This design was run with modified .lib files in place of the original ASAP7 PDK's. Gate delays, capacitances and power were changed (see the excerpt below), so these are not the results of the original ASAP7. The PDK's .lef, .gds and wire RC files are unchanged.

===== src/rtl/shift_seq_pkg.sv =====
// Shared types for the shift sequencer: FSM state encoding and universal
// shift register control codes.
package shift_seq_pkg;

  typedef enum logic [1:0] {
    ST_IDLE  = 2'd0,
    ST_SHIFT = 2'd1,
    ST_PAR   = 2'd2,
    ST_DONE  = 2'd3
  } state_e;

  localparam logic [1:0] CTRL_HOLD = 2'b00;
  localparam logic [1:0] CTRL_SHL  = 2'b01;
  localparam logic [1:0] CTRL_SHR  = 2'b10;
  localparam logic [1:0] CTRL_LOAD = 2'b11;

endpackage


===== src/rtl/univ_shift_reg.sv =====
// Universal shift register: hold, shift left, shift right or parallel load,
// selected by a 2-bit control code. Serial-in bits come from the d word.
import shift_seq_pkg::*;

module univ_shift_reg #(
  parameter int N = 8
) (
  input  logic         clk,
  input  logic         reset,
  input  logic [1:0]   ctrl,
  input  logic [N-1:0] d,
  output logic [N-1:0] q
);

  always_ff @(posedge clk) begin
    if (reset) begin
      q <= '0;
    end else begin
      case (ctrl)
        CTRL_SHL:  q <= {q[N-2:0], d[0]};
        CTRL_SHR:  q <= {d[N-1], q[N-1:1]};
        CTRL_LOAD: q <= d;
        default:   q <= q;
      endcase
    end
  end

endmodule


===== src/rtl/shift_seq_ctrl.sv =====
// Parallel-to-serial sequencer driving one univ_shift_reg; define
// SHIFT_SEQ_PARITY_EN to append an even-parity bit after the data bits.
//
// state    | meaning
// ---------+-----------------------------------------------------
// ST_IDLE  | ready for a word; load the shift register on accept
// ST_SHIFT | emit one data bit per cycle, N cycles
// ST_PAR   | emit the registered parity bit (parity build only)
// ST_DONE  | one-cycle completion pulse
import shift_seq_pkg::*;

module shift_seq_ctrl #(
  parameter int N = 8
) (
  input  logic         clk,
  input  logic         reset,
  input  logic [N-1:0] in_data,
  input  logic         in_valid,
  output logic         in_ready,
  input  logic         msb_first,
  input  logic         abort,
  output logic         ser_out,
  output logic         ser_valid,
  output logic         busy,
  output logic         done
);

  localparam int CW = $clog2(N);
  localparam logic [CW-1:0] CNT_LAST = CW'(N - 1);

  state_e          state_q, state_d;
  logic [CW-1:0]   cnt_q;
  logic            dir_q;
  logic [1:0]      ctrl;
  logic [N-1:0]    d;
  logic [N-1:0]    q;
  logic            accept;
`ifdef SHIFT_SEQ_PARITY_EN
  logic            par_q;
`endif

  // Only the end bits of q are observed; the rest just ride through the shifter.
  logic unused_q;
  assign unused_q = ^q;

  univ_shift_reg #(.N(N)) u_usr (
    .clk   (clk),
    .reset (reset),
    .ctrl  (ctrl),
    .d     (d),
    .q     (q)
  );

  assign busy = (state_q != ST_IDLE);

  always_comb begin
    state_d   = state_q;
    ctrl      = CTRL_HOLD;
    d         = '0;
    in_ready  = 1'b0;
    ser_valid = 1'b0;
    ser_out   = 1'b0;
    done      = 1'b0;
    accept    = 1'b0;
    case (state_q)
      ST_IDLE: begin
        in_ready = !abort;
        if (in_valid && !abort) begin
          accept  = 1'b1;
          ctrl    = CTRL_LOAD;
          d       = in_data;
          state_d = ST_SHIFT;
        end
      end
      ST_SHIFT: begin
        if (abort) begin
          state_d = ST_IDLE;
        end else begin
          ser_valid = 1'b1;
          ser_out   = dir_q ? q[N-1] : q[0];
          ctrl      = dir_q ? CTRL_SHL : CTRL_SHR;
          if (cnt_q == CNT_LAST) begin
`ifdef SHIFT_SEQ_PARITY_EN
            state_d = ST_PAR;
`else
            state_d = ST_DONE;
`endif
          end
        end
      end
`ifdef SHIFT_SEQ_PARITY_EN
      ST_PAR: begin
        if (abort) begin
          state_d = ST_IDLE;
        end else begin
          ser_valid = 1'b1;
          ser_out   = par_q;
          state_d   = ST_DONE;
        end
      end
`endif
      ST_DONE: begin
        done    = 1'b1;
        state_d = ST_IDLE;
      end
      default: state_d = ST_IDLE;
    endcase
  end

  always_ff @(posedge clk) begin
    if (reset) begin
      state_q <= ST_IDLE;
      cnt_q   <= '0;
      dir_q   <= 1'b0;
`ifdef SHIFT_SEQ_PARITY_EN
      par_q   <= 1'b0;
`endif
    end else begin
      state_q <= state_d;
      if (accept) begin
        cnt_q <= '0;
        dir_q <= msb_first;
`ifdef SHIFT_SEQ_PARITY_EN
        par_q <= ^in_data;
`endif
      end else if (state_q == ST_SHIFT && !abort) begin
        cnt_q <= cnt_q + 1'b1;
      end
    end
  end

endmodule


===== config.mk =====
export PLATFORM = asap7
export DESIGN_NAME = shift_seq_ctrl
export DESIGN_NICKNAME = d
export VERILOG_FILES = /design/src/rtl/shift_seq_pkg.sv /design/src/rtl/univ_shift_reg.sv /design/src/rtl/shift_seq_ctrl.sv
export SDC_FILE = /design/constraint.sdc
export NUM_CORES = 1
export LEC_CHECK = 0
export CORE_MARGIN = 0.5
export CORE_UTILIZATION = 45
export CORNER = TC
export DETAILED_ROUTE_END_ITERATION = 16
export DONT_BUFFER_PORTS = 1
export GPL_ROUTABILITY_DRIVEN = 0
export SKIP_CTS_REPAIR_TIMING = 1
export SLEW_MARGIN = 20
export SYNTH_ARGS = -nofsm -noshare
export SYNTH_HDL_FRONTEND = slang
export SYNTH_SLANG_ARGS = --single-unit
export TC_NLDM_LIB_FILES = /design/modified/asap7sc7p5t_AO_RVT_TT_nldm_211120.lib /design/modified/asap7sc7p5t_INVBUF_RVT_TT_nldm_220122.lib /design/modified/asap7sc7p5t_OA_RVT_TT_nldm_211120.lib /design/modified/asap7sc7p5t_SIMPLE_RVT_TT_nldm_211120.lib /design/modified/asap7sc7p5t_SEQ_RVT_TT_nldm_220123.lib

===== constraint.sdc =====
# times in ps, capacitances in fF
create_clock -name clk -period 320 [get_ports clk]
set_input_delay 16 -clock clk [delete_from_list [all_inputs] [get_ports clk]]
set_output_delay 16 -clock clk [all_outputs]
set_load 2 [all_outputs]

===== asap7_excerpts/config.mk =====
# Some lines of asap7/config.mk
# The design's config.mk overrides what is set with ?=.
export DONT_USE_CELLS          = *x1p*_ASAP7* *xp*_ASAP7*
export DONT_USE_CELLS          += SDF* ICG*
export IO_PLACER_H             ?= M4
export IO_PLACER_V             ?= M5
export MIN_ROUTING_LAYER       ?= M2
export MIN_CLK_ROUTING_LAYER   ?= M4
export MAX_ROUTING_LAYER       ?= M7

===== asap7_excerpts/tech.lef =====
# Some lines of asap7/lef/asap7_tech_1x_201209.lef
LAYER M1
  TYPE ROUTING ;
  DIRECTION VERTICAL ;
  PITCH 0.036 ;
  WIDTH 0.018 ;
END M1
LAYER M2
  TYPE ROUTING ;
  DIRECTION HORIZONTAL ;
  WIDTH 0.018 ;
  PITCH 0.045 0.036 ;
END M2
LAYER M3
  TYPE ROUTING ;
  DIRECTION VERTICAL ;
  PITCH 0.036 ;
  WIDTH 0.018 ;
END M3
LAYER M4
  TYPE ROUTING ;
  DIRECTION HORIZONTAL ;
  PITCH 0.048 ;
  WIDTH 0.024 ;
END M4
LAYER M5
  TYPE ROUTING ;
  DIRECTION VERTICAL ;
  PITCH 0.048 ;
  WIDTH 0.024 ;
END M5
LAYER M6
  TYPE ROUTING ;
  DIRECTION HORIZONTAL ;
  PITCH 0.064 ;
  WIDTH 0.032 ;
END M6
LAYER M7
  TYPE ROUTING ;
  DIRECTION VERTICAL ;
  PITCH 0.064 ;
  WIDTH 0.032 ;
  TYPE ROUTING ;
  DIRECTION VERTICAL ;
END M7
# Some lines of asap7/lef/asap7sc7p5t_28_R_1x_220121a.lef
SITE asap7sc7p5t
  CLASS CORE ;
  SIZE 0.054 BY 0.270 ;
END asap7sc7p5t

===== asap7_excerpts/setRC.tcl =====
# Some lines of asap7/setRC.tcl
# Resistance in kohm and capacitance in fF, per um of wire. Final timing uses extracted values instead.
set_layer_rc -layer M2 -resistance 4.62311E-02 -capacitance 1.84542E-01
set_layer_rc -layer M3 -resistance 3.63251E-02 -capacitance 1.53955E-01
set_layer_rc -layer M4 -resistance 2.03083E-02 -capacitance 1.89434E-01
set_layer_rc -layer M5 -resistance 1.93005E-02 -capacitance 1.71593E-01
set_layer_rc -layer M6 -resistance 1.18619E-02 -capacitance 1.76146E-01
set_layer_rc -layer M7 -resistance 1.25311E-02 -capacitance 1.47030E-01
set_wire_rc -signal -resistance 3.23151E-02 -capacitance 1.73323E-01
set_wire_rc -clock -resistance 5.13971E-02 -capacitance 1.44549E-01

===== asap7_excerpts/modified/cells.lib =====
/* Modified .lib (not the original ASAP7 values) */
/* Excerpt of the modified library that the flow read. Cells: for some kinds of gate, the type with
   the most instances after synthesis of run 1. It also covers part of the worst setup path after
   layout of run 1. Some of that path's arcs have their delay table, with only the index points near
   the path's slews and loads. Where several tables fit an arc's edges, the slowest sets its delay;
   tables that set no delay on this path are left out. Further tables are examples, with their first
   few index points only. Units and nominal conditions, the same in each file, are given once.
   Everything else is left out. */
/* /design/modified/asap7sc7p5t_AO_RVT_TT_nldm_211120.lib (modified) */
library (asap7sc7p5t_AO_RVT_TT_nldm_211120) {
  delay_model : table_lookup;
  capacitive_load_unit (1,ff);
  leakage_power_unit : "1pW";
  time_unit : "1ps";
  voltage_unit : "1V";
  input_threshold_pct_fall : 50;
  input_threshold_pct_rise : 50;
  nom_voltage : 0.7;
  output_threshold_pct_fall : 50;
  output_threshold_pct_rise : 50;
  slew_lower_threshold_pct_fall : 10;
  slew_lower_threshold_pct_rise : 10;
  slew_upper_threshold_pct_fall : 90;
  slew_upper_threshold_pct_rise : 90;
  lu_table_template (delay_template_7x7_x1) {
    variable_1 : input_net_transition;
    variable_2 : total_output_net_capacitance;
  }
  power_lut_template (power_template_7x7_x1) {
    variable_1 : input_transition_time;
    variable_2 : total_output_net_capacitance;
  }
  cell (AO32x1_ASAP7_75t_R) {
    area : 0.11664;
    leakage_power () {
      value : 93.9689;
    }
    pin (Y) {
      direction : output;
      function : "(A1 * A2 * A3) + (B1 * B2)";
      timing () {
        related_pin : "A1";
        timing_sense : positive_unate;
        timing_type : combinational;
        cell_rise (delay_template_7x7_x1) {
          index_1 ("5, 10, 20");
          index_2 ("0.72, 1.44");
          values ( \
            "23.2425, 27.0974", \
            "24.6009, 28.5121", \
            "27.8234, 31.7243" \
          );
        }
      }
      internal_power () {
        related_pin : "B2";
        when : "(!A1 * !A2 * !A3 * B1)";
        rise_power (power_template_7x7_x1) {
          index_1 ("5, 10, 20");
          index_2 ("0.72, 1.44, 2.88");
          values ( \
            "0.096569, 0.100071, 0.10368", \
            "0.0941965, 0.0976585, 0.101358", \
            "0.0905557, 0.0931417, 0.0958762" \
          );
        }
      }
    }
    pin (A1) {
      direction : input;
      capacitance : 0.477279;
    }
    pin (A2) {
      direction : input;
      capacitance : 0.396028;
    }
    pin (A3) {
      direction : input;
      capacitance : 0.442061;
    }
    pin (B1) {
      direction : input;
      capacitance : 0.420898;
    }
    pin (B2) {
      direction : input;
      capacitance : 0.381076;
    }
  }
}
/* /design/modified/asap7sc7p5t_INVBUF_RVT_TT_nldm_220122.lib (modified) */
library (asap7sc7p5t_INVBUF_RVT_TT_nldm_211120) {
  lu_table_template (delay_template_7x7_x1) {
    variable_1 : input_net_transition;
    variable_2 : total_output_net_capacitance;
  }
  cell (BUFx6f_ASAP7_75t_R) {
    area : 0.1458;
    leakage_power () {
      value : 298.769;
    }
    pin (Y) {
      direction : output;
      function : "A";
      timing () {
        related_pin : "A";
        timing_sense : positive_unate;
        timing_type : combinational;
        cell_rise (delay_template_7x7_x1) {
          index_1 ("5, 10");
          index_2 ("2.88, 5.76");
          values ( \
            "17.4798, 20.3614", \
            "19.5397, 22.4153" \
          );
        }
      }
    }
    pin (A) {
      direction : input;
      capacitance : 1.43142;
    }
  }
  cell (INVx1_ASAP7_75t_R) {
    area : 0.04374;
    leakage_power () {
      value : 27.1142;
    }
    pin (Y) {
      direction : output;
      function : "!A";
      timing () {
        related_pin : "A";
        timing_sense : negative_unate;
        timing_type : combinational;
        cell_rise (delay_template_7x7_x1) {
          index_1 ("5, 10");
          index_2 ("0.72, 1.44, 2.88");
          values ( \
            "8.91022, 12.6952, 20.0924", \
            "11.2222, 14.9845, 22.3336" \
          );
        }
      }
    }
    pin (A) {
      direction : input;
      capacitance : 0.719116;
    }
  }
}
/* /design/modified/asap7sc7p5t_OA_RVT_TT_nldm_211120.lib (modified) */
library (asap7sc7p5t_OA_RVT_TT_nldm_211120) {
  lu_table_template (delay_template_7x7_x1) {
    variable_1 : input_net_transition;
    variable_2 : total_output_net_capacitance;
  }
  cell (OA211x2_ASAP7_75t_R) {
    area : 0.11664;
    leakage_power () {
      value : 118.834;
    }
    pin (Y) {
      direction : output;
      function : "(A1 * B * C) + (A2 * B * C)";
      timing () {
        related_pin : "B";
        timing_sense : positive_unate;
        timing_type : combinational;
        when : "(A1 * A2 * C)";
        cell_fall (delay_template_7x7_x1) {
          index_1 ("20, 40");
          index_2 ("1.44, 2.88");
          values ( \
            "50.5711, 55.6403", \
            "60.137, 65.1392" \
          );
        }
      }
    }
    pin (A1) {
      direction : input;
      capacitance : 0.502735;
    }
    pin (A2) {
      direction : input;
      capacitance : 0.532415;
    }
    pin (B) {
      direction : input;
      capacitance : 0.405626;
    }
    pin (C) {
      direction : input;
      capacitance : 0.416588;
    }
  }
}
/* /design/modified/asap7sc7p5t_SIMPLE_RVT_TT_nldm_211120.lib (modified) */
library (asap7sc7p5t_SIMPLE_RVT_TT_nldm_211120) {
  lu_table_template (delay_template_7x7_x1) {
    variable_1 : input_net_transition;
    variable_2 : total_output_net_capacitance;
  }
  power_lut_template (power_template_7x7_x1) {
    variable_1 : input_transition_time;
    variable_2 : total_output_net_capacitance;
  }
  cell (AND2x2_ASAP7_75t_R) {
    area : 0.08748;
    leakage_power () {
      value : 76.3909;
    }
    pin (Y) {
      direction : output;
      function : "(A * B)";
      timing () {
        related_pin : "B";
        timing_sense : positive_unate;
        timing_type : combinational;
        cell_fall (delay_template_7x7_x1) {
          index_1 ("20, 40");
          index_2 ("2.88, 5.76");
          values ( \
            "30.2103, 36.0509", \
            "37.4344, 43.257" \
          );
        }
      }
      internal_power () {
        related_pin : "B";
        rise_power (power_template_7x7_x1) {
          index_1 ("5, 10, 20");
          index_2 ("1.44, 2.88, 5.76");
          values ( \
            "0.10856, 0.113475, 0.118507", \
            "0.106463, 0.111324, 0.116472", \
            "0.102686, 0.105507, 0.109997" \
          );
        }
      }
    }
    pin (A) {
      direction : input;
      capacitance : 0.434993;
    }
    pin (B) {
      direction : input;
      capacitance : 0.47369;
    }
  }
  cell (NAND2x2_ASAP7_75t_R) {
    area : 0.1458;
    leakage_power () {
      value : 102.184;
    }
    pin (Y) {
      direction : output;
      function : "(!A) + (!B)";
      timing () {
        related_pin : "A";
        timing_sense : negative_unate;
        timing_type : combinational;
        cell_rise (delay_template_7x7_x1) {
          index_1 ("5, 10, 20");
          index_2 ("1.44, 2.88");
          values ( \
            "11.4419, 14.812", \
            "13.3217, 16.6458", \
            "17.3672, 20.7459" \
          );
        }
      }
    }
    pin (A) {
      direction : input;
      capacitance : 1.63374;
    }
    pin (B) {
      direction : input;
      capacitance : 1.73359;
    }
  }
  cell (NOR2x1_ASAP7_75t_R) {
    area : 0.08748;
    leakage_power () {
      value : 63.1884;
    }
    pin (Y) {
      direction : output;
      function : "(!A * !B)";
      timing () {
        related_pin : "A";
        timing_sense : negative_unate;
        timing_type : combinational;
        cell_fall (delay_template_7x7_x1) {
          index_1 ("80, 160");
          index_2 ("0.72, 1.44");
          values ( \
            "28.6491, 34.4079", \
            "38.7214, 46.6227" \
          );
        }
      }
    }
    pin (A) {
      direction : input;
      capacitance : 0.831129;
    }
    pin (B) {
      direction : input;
      capacitance : 0.844259;
    }
  }
  cell (OR3x1_ASAP7_75t_R) {
    area : 0.08748;
    leakage_power () {
      value : 48.4054;
    }
    pin (Y) {
      direction : output;
      function : "(A) + (B) + (C)";
      timing () {
        related_pin : "A";
        timing_sense : positive_unate;
        timing_type : combinational;
        cell_rise (delay_template_7x7_x1) {
          index_1 ("5, 10, 20");
          index_2 ("0.72, 1.44");
          values ( \
            "18.7596, 23.0746", \
            "21.1224, 25.4292", \
            "25.1761, 29.4934" \
          );
        }
      }
    }
    pin (A) {
      direction : input;
      capacitance : 0.733471;
    }
    pin (B) {
      direction : input;
      capacitance : 0.685797;
    }
    pin (C) {
      direction : input;
      capacitance : 0.686152;
    }
  }
  cell (XNOR2x2_ASAP7_75t_R) {
    area : 0.16038;
    leakage_power () {
      value : 215.249;
    }
    pin (Y) {
      direction : output;
      function : "(A * B) + (!A * !B)";
      timing () {
        related_pin : "A";
        timing_sense : positive_unate;
        timing_type : combinational;
        when : "B";
        cell_rise (delay_template_7x7_x1) {
          index_1 ("5, 10, 20");
          index_2 ("1.44, 2.88, 5.76");
          values ( \
            "27.0364, 31.5991, 39.4349", \
            "28.4619, 33.024, 40.8613", \
            "31.2375, 35.7845, 43.5927" \
          );
        }
      }
    }
    pin (A) {
      direction : input;
      capacitance : 0.865663;
    }
    pin (B) {
      direction : input;
      capacitance : 0.83691;
    }
  }
}
/* /design/modified/asap7sc7p5t_SEQ_RVT_TT_nldm_220123.lib (modified) */
library (asap7sc7p5t_SEQ_RVT_TT_nldm_220123) {
  lu_table_template (delay_template_7x7) {
    variable_1 : input_net_transition;
    variable_2 : total_output_net_capacitance;
  }
  power_lut_template (passive_power_template_7x1) {
    variable_1 : input_transition_time;
  }
  cell (DFFHQNx1_ASAP7_75t_R) {
    area : 0.2916;
    leakage_power () {
      value : 147.032;
    }
    pin (QN) {
      direction : output;
      function : "IQN";
      timing () {
        related_pin : "CLK";
        timing_sense : non_unate;
        timing_type : rising_edge;
        cell_rise (delay_template_7x7) {
          index_1 ("20, 40, 80");
          index_2 ("2.88, 5.76, 11.52");
          values ( \
            "66.6272, 80.3333, 104.677", \
            "72.1982, 85.8998, 110.257", \
            "79.854, 93.5603, 117.912" \
          );
        }
      }
    }
    pin (CLK) {
      direction : input;
      capacitance : 0.422515;
      internal_power () {
        when : "(!D * !QN)";
        fall_power (passive_power_template_7x1) {
          index_1 ("5, 10");
          values ( \
            "0.372994, 0.370763" \
          );
        }
      }
    }
    pin (D) {
      direction : input;
      capacitance : 0.497352;
    }
    ff (IQN,IQNN) {
      clocked_on : "CLK";
      next_state : "!D";
    }
  }
}

(results with the modified .lib)
## Word-level counts from Yosys, hierarchy flattened

Index checks and enable logic that the tools add are counted.

- Register bits after elaboration: 14
- Input bits: 13
- Output and inout port bits: 5
- Word-level logic and storage cells: 41

- Add/sub/neg operators: 1
- Eq/ne operators: 8
- Multiplexer cells: 20
- Reduce and logical (&&, ||, !) cells: 8

Operators with widths:

| kind | number |
|---|---|
| $pmux W8 S3 | 1 |
| $mux W8 | 2 |
| $mux W2 | 6 |
| $mux W1 | 9 |
| $pmux W2 S2 | 2 |
| $eq A2 B2 Y1 const B | 3 |
| $eq A2 B1 Y1 const B | 2 |
| $add A3 B1 Y3 const B | 1 |
| $eq A3 B3 Y1 const B | 1 |
| $ne A3 B3 Y1 const B | 1 |
| $reduce_bool A3 Y1 | 1 |
| $logic_and A1 B1 Y1 | 2 |
| $logic_not A2 Y1 | 1 |
| $ne A2 B2 Y1 const B | 1 |
| $reduce_and A2 Y1 | 1 |
| $reduce_bool A2 Y1 | 1 |
| $reduce_or A2 Y1 | 1 |
| $logic_not A1 Y1 | 1 |

## Depth between registers and ports, before layout

Gate-level depths: netlist of run 1.

- Word-level depth: 6
- Mapped depth: 5
- Gate-level depth less buffers: 4

## Modules after synthesis

From an unflattened synthesis of run 1, not the netlist that was laid out.

- Cell total of the unflattened synthesis: 103
- Area total of the unflattened synthesis: 11.956 um2

By module, submodules not included:

| module | times used | cells an instance | area each (um2) | sequential area each (um2) |
|---|---|---|---|---|
| univ_shift_reg | 1 | 55 | 6.692 | 2.333 |
| shift_seq_ctrl | 1 | 48 | 5.263 | 1.750 |

## Least setup slack after synthesis of run 1

Ideal clock, no wire load.

- Path type: register to register
- Start point: register state_q[1]
- End point: register cnt_q[2]
- Library setup time: 18.2 ps
- Data arrival time: 242.7 ps
- Required time: 301.8 ps
- Slack: 59.1 ps
- Stages on the path, launching flop included: 6
- Path buffers: 1
- Clock period less this slack: 260.9 ps
- Cells stage by stage: DFFHQNx1 -> BUFx6f -> INVx2 -> OR5x1 -> XOR2x2 -> AND2x2

- Word-level cells in the longest chain between the ends: 3
- Elaborated cells on any way between the ends: 5
- Classes of those cells: eq/ne: 1; mux: 1; reduce/logical: 3

Ends and longest elaborated chain:

| what | line | RTL |
|---|---|---|
| from (decl) | shift_seq_ctrl.sv:31 | `state_e state_q, state_d;` |
| from (signal assigned) | shift_seq_ctrl.sv:119 | `state_q <= state_d;` |
| $logic_not A2 Y1 | shift_seq_ctrl.sv:65 | `case (state_q)` |
| $mux W1 | shift_seq_ctrl.sv:65 |  |
| $reduce_or A2 Y1 (no line) | - |  |
| to (signal assigned) | shift_seq_ctrl.sv:127 | `cnt_q <= cnt_q + 1'b1;` |
| to (decl) | shift_seq_ctrl.sv:32 | `logic [CW-1:0] cnt_q;` |

Parallel ways exist; a longest one is shown, timed or not.
A chain may end at the register's enable or synchronous reset.

## Worst setup path after layout of run 1

- Start point: register state_q[0]
- End point: output port ser_out

- Word-level cells in the longest chain between the ends: 2

Ends and longest elaborated chain:

| what | line | RTL |
|---|---|---|
| $eq A2 B1 Y1 | shift_seq_ctrl.sv:65 |  |
| $mux W1 | shift_seq_ctrl.sv:65 |  |
| to (decl) | shift_seq_ctrl.sv:22 | `output logic ser_out,` |

No other way between the ends.

## Use of the excerpt's cells after synthesis of run 1

Instances and area:

| library cell | number | area of all instances (um2) |
|---|---|---|
| INVx1 | 16 | 0.700 |
| DFFHQNx1 | 14 | 4.082 |
| AND2x2 | 9 | 0.787 |
| AO32x1 | 7 | 0.816 |
| OA211x2 | 4 | 0.467 |
| OR3x1 | 4 | 0.350 |
| BUFx6f | 2 | 0.292 |
| NOR2x1 | 2 | 0.175 |
| XNOR2x2 | 1 | 0.160 |
| NAND2x2 | 1 | 0.146 |
| other types (14) | 26 | 3.091 |
| all cells | 86 | 11.066 |

## Worst setup path after layout of run 1, arc by arc

With extracted wires. A load is pins plus wire; the timer also models wire resistance, so a delay can differ from the table's value at that load.

- Path type: register to output
- Clock arrival at the launching flip-flop: 50.0 ps

Arc by arc:

| library cell | arc | edge in and out | input wire delay (ps) | slew at the input (ps) | fanout | load capacitance (fF) | arc delay (ps) | output arrival (ps) |
|---|---|---|---|---|---|---|---|---|
| DFFHQNx1 | CLK to QN | rise to rise | 0.0 | 26.8 | 9 | 8.35 | 92.7 | 142.7 |
| NOR2x1 | A to Y | rise to fall | 0.9 | 88.3 | 2 | 1.09 | 32.7 | 176.4 |
| AND2x2 | B to Y | fall to fall | 0.1 | 32.8 | 5 | 5.05 | 38.6 | 215.0 |
| OA211x2 | B to Y | fall to fall | 0.7 | 27.6 | 1 | 2.49 | 57.7 | 273.3 |

- Data arrival time: 273.8 ps
- Required time: 304.0 ps
- Slack: 30.2 ps

(results with the modified .lib)
==> impl_metrics.yaml, run 1 <==
synth:
  yosysWarningCount: 1
  ys_seq_elements: 14
  synth-seq-area-share: 0.369
  synth_cell_types: 24
  syn_nets: 99
  synthCells: 86
  avgSynthCellArea_sq_um: 0.129
  mappedNetlistArea_sq_um: 11.1
routing:
  via_per_inst: 6.31
  dr.pass1.iters: 2
  drtIter0Drc: 30
  route.layer.m2.wl_um: 90
  wirelength_um: 200
  vias: 845
  antenna_left: 0
  routed-wl-m4_um: 8
  route.m3.wl_um: 94
  detail_route.wl_per_cell_um: 1.49
  drc_errors: 0
sta:
  skew_ps: 2.78
  post-route-period-util: 0.906
  hold_viol: 0
  worstMarginPinSlew_ps: 91.5
  setup_viol: 0
  slew_headroom: 0.714
  slew_violations: 0
  setup_ws_ps: 30.2
  fmax_ghz: 3.45
  hold_ws_ps: 5.09
  setup_tns_ps: 0
  rsz0062_at_grt: "no"
  min_period_ps: 290
floorplanning:
  die_x_um: 5.96
  rows: 18
  die_y_um: 5.96
  dieArea_sq_um: 35.5
  io_pins: 18
  core_sq_um: 23.9
  initial_core_util: 0.463
layout:
  design_area_sq_um: 12.8
  final_common_cell: "INVx1"
  fillers: 148
  finalNetCount: 113
  area_growth_pct: 16.1
  drive_gt1_frac: 0.429
  final_util: 0.538
  final_cell_mix: "INVx1 (16), BUFx2 (14), DFFHQNx1 (14)"
  insertedDiodeCount: 0
  finalNonFillerCells: 134
power:
  ir_drop_v: 0.00192
  leakagePower_nw: 7.04
  power_density_nw_per_um2: 5390
  power_uw: 69.2
job:
  maxCapViolations: 0
placement:
  dp.cells: 120
  place_ws_ps: 46.8
  io_buffers: 0
  dpl_cell_area_sq_um: 11.8
  dp_hpwl_um: 149
critical_path:
  startpoint: "state_q[0]"
  regToRegStartpoint: "state_q[0]"
  cpMaxStageDelayCell: "DFFHQNx1"
  crit_type: "reg2out"
  critPathRequiredTime_ps: 304
  cpPeakStageDelay_ps: 93
  end_kind: "primary output"
  cp.buffers_inverters: 0
  cp_cell_sequence: "NOR2x1, AND2x2, OA211x2"
  critPathArrivalTime_ps: 274
  critPathMaxFanout: 9
  critPathTopFamily: "flip-flops"
  critPathLaunchType: "register"
grt:
  grt_max_degree: 12
  grt_pass1_wl_um: 327
  grt_pass1_vias: 759
  grt-ovfl-total: 0
  track_usage: 0.0763
outcome:
  outcome: "finished clean"
clocking:
  cts_root_buffer: "BUFx2"
  clk_latency_ps: 50
  numClockSinks: 14
  cts_buffer_depth: 2
  numCtsBuffers: 3
  tritoncts: "done"
  h-tree-depth: 1
  clk_pin_slew_ps: 27
hold_path:
  hold_path_class: "in2reg"
  hp-start: "reset"
## power by group
group	leakage [nW]	internal, mW	switching [mW]
Sequential	1.98	0.0348	0.00159
Combinational	4.91	0.00566	0.00667
Clock	0.149	0.00569	0.0148
Total	7.04	0.0461	0.0231
## cell usage after synthesis
| cell type | number | area [sq um] |
|---|---|---|
| NAND2x1 | 1 | 0.0875 |
| AND2x2 | 9 | 0.787 |
| NAND2x2 | 1 | 0.146 |
| INVx1 | 16 | 0.700 |
| OA211x2 | 4 | 0.467 |
| DFFHQNx1 | 14 | 4.08 |
| AO222x2 | 4 | 0.700 |
| AOI221x1 | 1 | 0.204 |
| BUFx6f | 2 | 0.292 |
| NOR2x1 | 2 | 0.175 |
| AO21x1 | 4 | 0.350 |
| OR3x1 | 4 | 0.350 |
| AND3x1 | 5 | 0.437 |
| OR5x1 | 1 | 0.117 |
| NOR2x2 | 1 | 0.146 |
| XOR2x2 | 1 | 0.160 |
| AO211x2 | 1 | 0.233 |
| XNOR2x2 | 1 | 0.160 |
| AO33x2 | 1 | 0.146 |
| OA21x2 | 2 | 0.204 |
| OR2x2 | 1 | 0.0875 |
| AO32x1 | 7 | 0.816 |
| INVx2 | 2 | 0.117 |
| AND4x1 | 1 | 0.102 |
## flip-flops by register name (all words and copies together), names as in the netlist
register,cells
cnt_q,3
state_q,2
u_usr.q,8
dir_q,1
## per-layer routing
metal  track usage  share of wire
M2           0.192           0.45
M7               0              0
M4          0.0183          0.040
M6               0              0
M5          0.0378          0.030
M3           0.129           0.47
## kinds of logic (layout without fill, tap and decap cells)
| logic type | after synthesis | after routing | share of synthesized area |
|---|---|---|---|
| compound gates | 24 | 24 | 0.282 |
| flops | 14 | 14 | 0.369 |
| simple gates | 26 | 26 | 0.220 |
| xor+xnor | 2 | 2 | 0.0290 |
| buf+inv | 20 | 32 | 0.100 |
## final timing paths
kind                                    to  slack (ps)  cells past startpoint
worst max-delay path               ser_out          30                      3
worst min-delay path            u_usr.q[0]           5                      2
worst max register to register  u_usr.q[6]          36                      5
worst min register to register  state_q[1]          79                      2
## layout make-up
cell class	instances	area, sq um	area share
multi-input cells	52	5.88	0.457
clock buffers	3	0.219	0.0170
inverters	18	0.816	0.0636
repair buffers	11	0.802	0.0624
flip-flops and latches	14	4.08	0.318
well taps	36	1.05	0.0817
Power figures use the tool's default switching activity.
==> run 2: changes to the inputs <==
--- a/config.mk
+++ b/config.mk
@@ -5,13 +5,16 @@
 export SDC_FILE = /design/constraint.sdc
 export NUM_CORES = 1
 export LEC_CHECK = 0
+export ABC_CLOCK_PERIOD_IN_PS = 320
+export CELL_PAD_IN_SITES_DETAIL_PLACEMENT = 1
+export CELL_PAD_IN_SITES_GLOBAL_PLACEMENT = 1
 export CORE_MARGIN = 0.5
 export CORE_UTILIZATION = 45
 export CORNER = TC
 export DETAILED_ROUTE_END_ITERATION = 16
 export DONT_BUFFER_PORTS = 1
 export GPL_ROUTABILITY_DRIVEN = 0
-export SKIP_CTS_REPAIR_TIMING = 1
+export PLACE_DENSITY_LB_ADDON = 0.1
 export SLEW_MARGIN = 20
 export SYNTH_ARGS = -nofsm -noshare
 export SYNTH_HDL_FRONTEND = slang
(results with the modified .lib)
==> run 2 against run 1 <==
  * Clock power about the same
  * Cell count stayed put
  * Flip-flop and latch count stayed put
  * Design area stayed put
  * Critical path type unchanged
  * Largest cell class unchanged
  * Largest power group unchanged
==> impl_metrics.yaml, run 2 (synthesized netlist as in run 1, its figures left out) <==
routing:
  antenna_left: 0
  vias: 851
  drtIter0Drc: 29
  via_per_inst: 6.35
  drc_errors: 0
  dr.pass1.iters: 4
  detail_route.wl_per_cell_um: 1.58
  wirelength_um: 212
floorplanning:
  dieArea_sq_um: 35.5
  core_sq_um: 23.9
  die_x_um: 5.96
  initial_core_util: 0.463
  io_pins: 18
  rows: 18
  die_y_um: 5.96
grt:
  grt-ovfl-total: 0
  grt_pass1_vias: 865
  grt_max_degree: 12
  track_usage: 0.0837
  grt_pass1_wl_um: 372
sta:
  slew_violations: 0
  fmax_ghz: 3.48
  skew_ps: 3.77
  min_period_ps: 288
  worstMarginPinSlew_ps: 94.1
  setup_viol: 0
  setup_tns_ps: 0
  post-route-period-util: 0.899
  slew_headroom: 0.706
  rsz0062_at_grt: "no"
  hold_viol: 0
critical_path:
  crit_type: "reg2out"
  critPathArrivalTime_ps: 272
  critPathRequiredTime_ps: 304
  critPathMaxFanout: 9
  cpPeakStageDelay_ps: 93
  cp_cell_sequence: "NOR2x1, AND2x2, OA211x2"
  cpMaxStageDelayCell: "DFFHQNx1"
  end_kind: "primary output"
  critPathLaunchType: "register"
layout:
  area_growth_pct: 16.1
  finalNetCount: 113
  drive_gt1_frac: 0.429
  insertedDiodeCount: 0
  design_area_sq_um: 12.8
  reg_top3: "u_usr.q x8, cnt_q x3, state_q x2"
  final_cell_mix: "INVx1 (16), BUFx2 (14), DFFHQNx1 (14)"
  largest_reg_flops: 8
  top_register: "u_usr.q"
  final_common_cell: "INVx1"
power:
  combPwrFrac: 0.178
  p_clk_frac: 0.298
  switching_share: 0.336
  leakagePower_nw: 7.04
  power_switching_uw: 23.3
  internal_power_uw: 46.1
  power_density_nw_per_um2: 5410
  ir_drop_v: 0.00243
  seqPwrFrac: 0.523
clocking:
  post_cts_resized: 0
  numClockSinks: 14
  clk_latency_ps: 50
  tritoncts: "done"
  h-tree-depth: 1
  numCtsBuffers: 3
  cts_root_buffer: "BUFx2"
  clk_pin_slew_ps: 28
  cts_buffer_depth: 2
placement:
  dpl_cell_area_sq_um: 11.8
  io_buffers: 0
  dp_hpwl_um: 154
hold_path:
  hold_path_class: "in2reg"
outcome:
  outcome: "finished clean"
job:
  maxCapViolations: 0
run 2: cell counts in the layout (fill, tap and decap cells not counted):
Identical to the previous run, type by type.
run 2: what timing repair did:
action | in CTS | in global routing
hold endpoints to repair | 9 | 0
setup buffers | 0 | 0
hold buffers | 11 | 0
run 2: worst paths after layout:
check	cells after the start	start	slack (ps)	end
setup / recovery	3	state_q[0]	32	ser_out
hold / removal	2	reset	3	u_usr.q[7]
setup reg to reg	5	state_q[0]	35	u_usr.q[6]
hold reg to reg	2	u_usr.q[4]	81	u_usr.q[4]
run 2: power groups by stage:
stage	combinational, mW	sequential (mW)	clock, mW
floorplan	0.0101	0.0371	0
CTS	0.0123	0.0364	0.0213
global placement	0.0105	0.0378	0
global route	0.0131	0.0365	0.0224
detailed placement	0.0104	0.0378	0
finish	0.0124	0.0364	0.0207
run 2: final cells by class:
type	instances	area, sq um
inverters	18	0.816
repair buffers	11	0.802
fillers	177	11.0
flip-flops and latches	14	4.08
multi-input cells	52	5.88
well taps	36	1.05
clock buffers	3	0.219
run 2: critical path: cells and delay by family, from the launching register on:
family	cells	cell delay (ps)
DFF	1	93
AOI/OAI and AO/OA	1	56
and+or+nand+nor	2	72
run 2: metrics by stage:
step | util | power (mW) | worst slack (ps) | hold WS, ps | std cells
3_5_place_dp | 0.495 | 0.0482 | 43.8 | 14.9 | 120
4_1_cts | 0.538 | 0.0700 | 30.6 | 1.85 | 134
2_1_floorplan | - | 0.0472 | 59.1 | 13.8 | 86
5_1_grt | 0.538 | 0.0721 | 20.4 | 5.00 | 134
3_3_place_gp | 0.495 | 0.0482 | 48.9 | 15.6 | 120
6_report | 0.538 | 0.0695 | 32.5 | 3.28 | 134
run 2: routing by layer:
metal,track usage,up-vias,wire (um)
M1,-,336,-
M2,0.215,448,95
M3,0.148,46,92
M4,0.0208,21,12
M5,0.0277,0,11
M6,0,0,0
M7,0,-,0
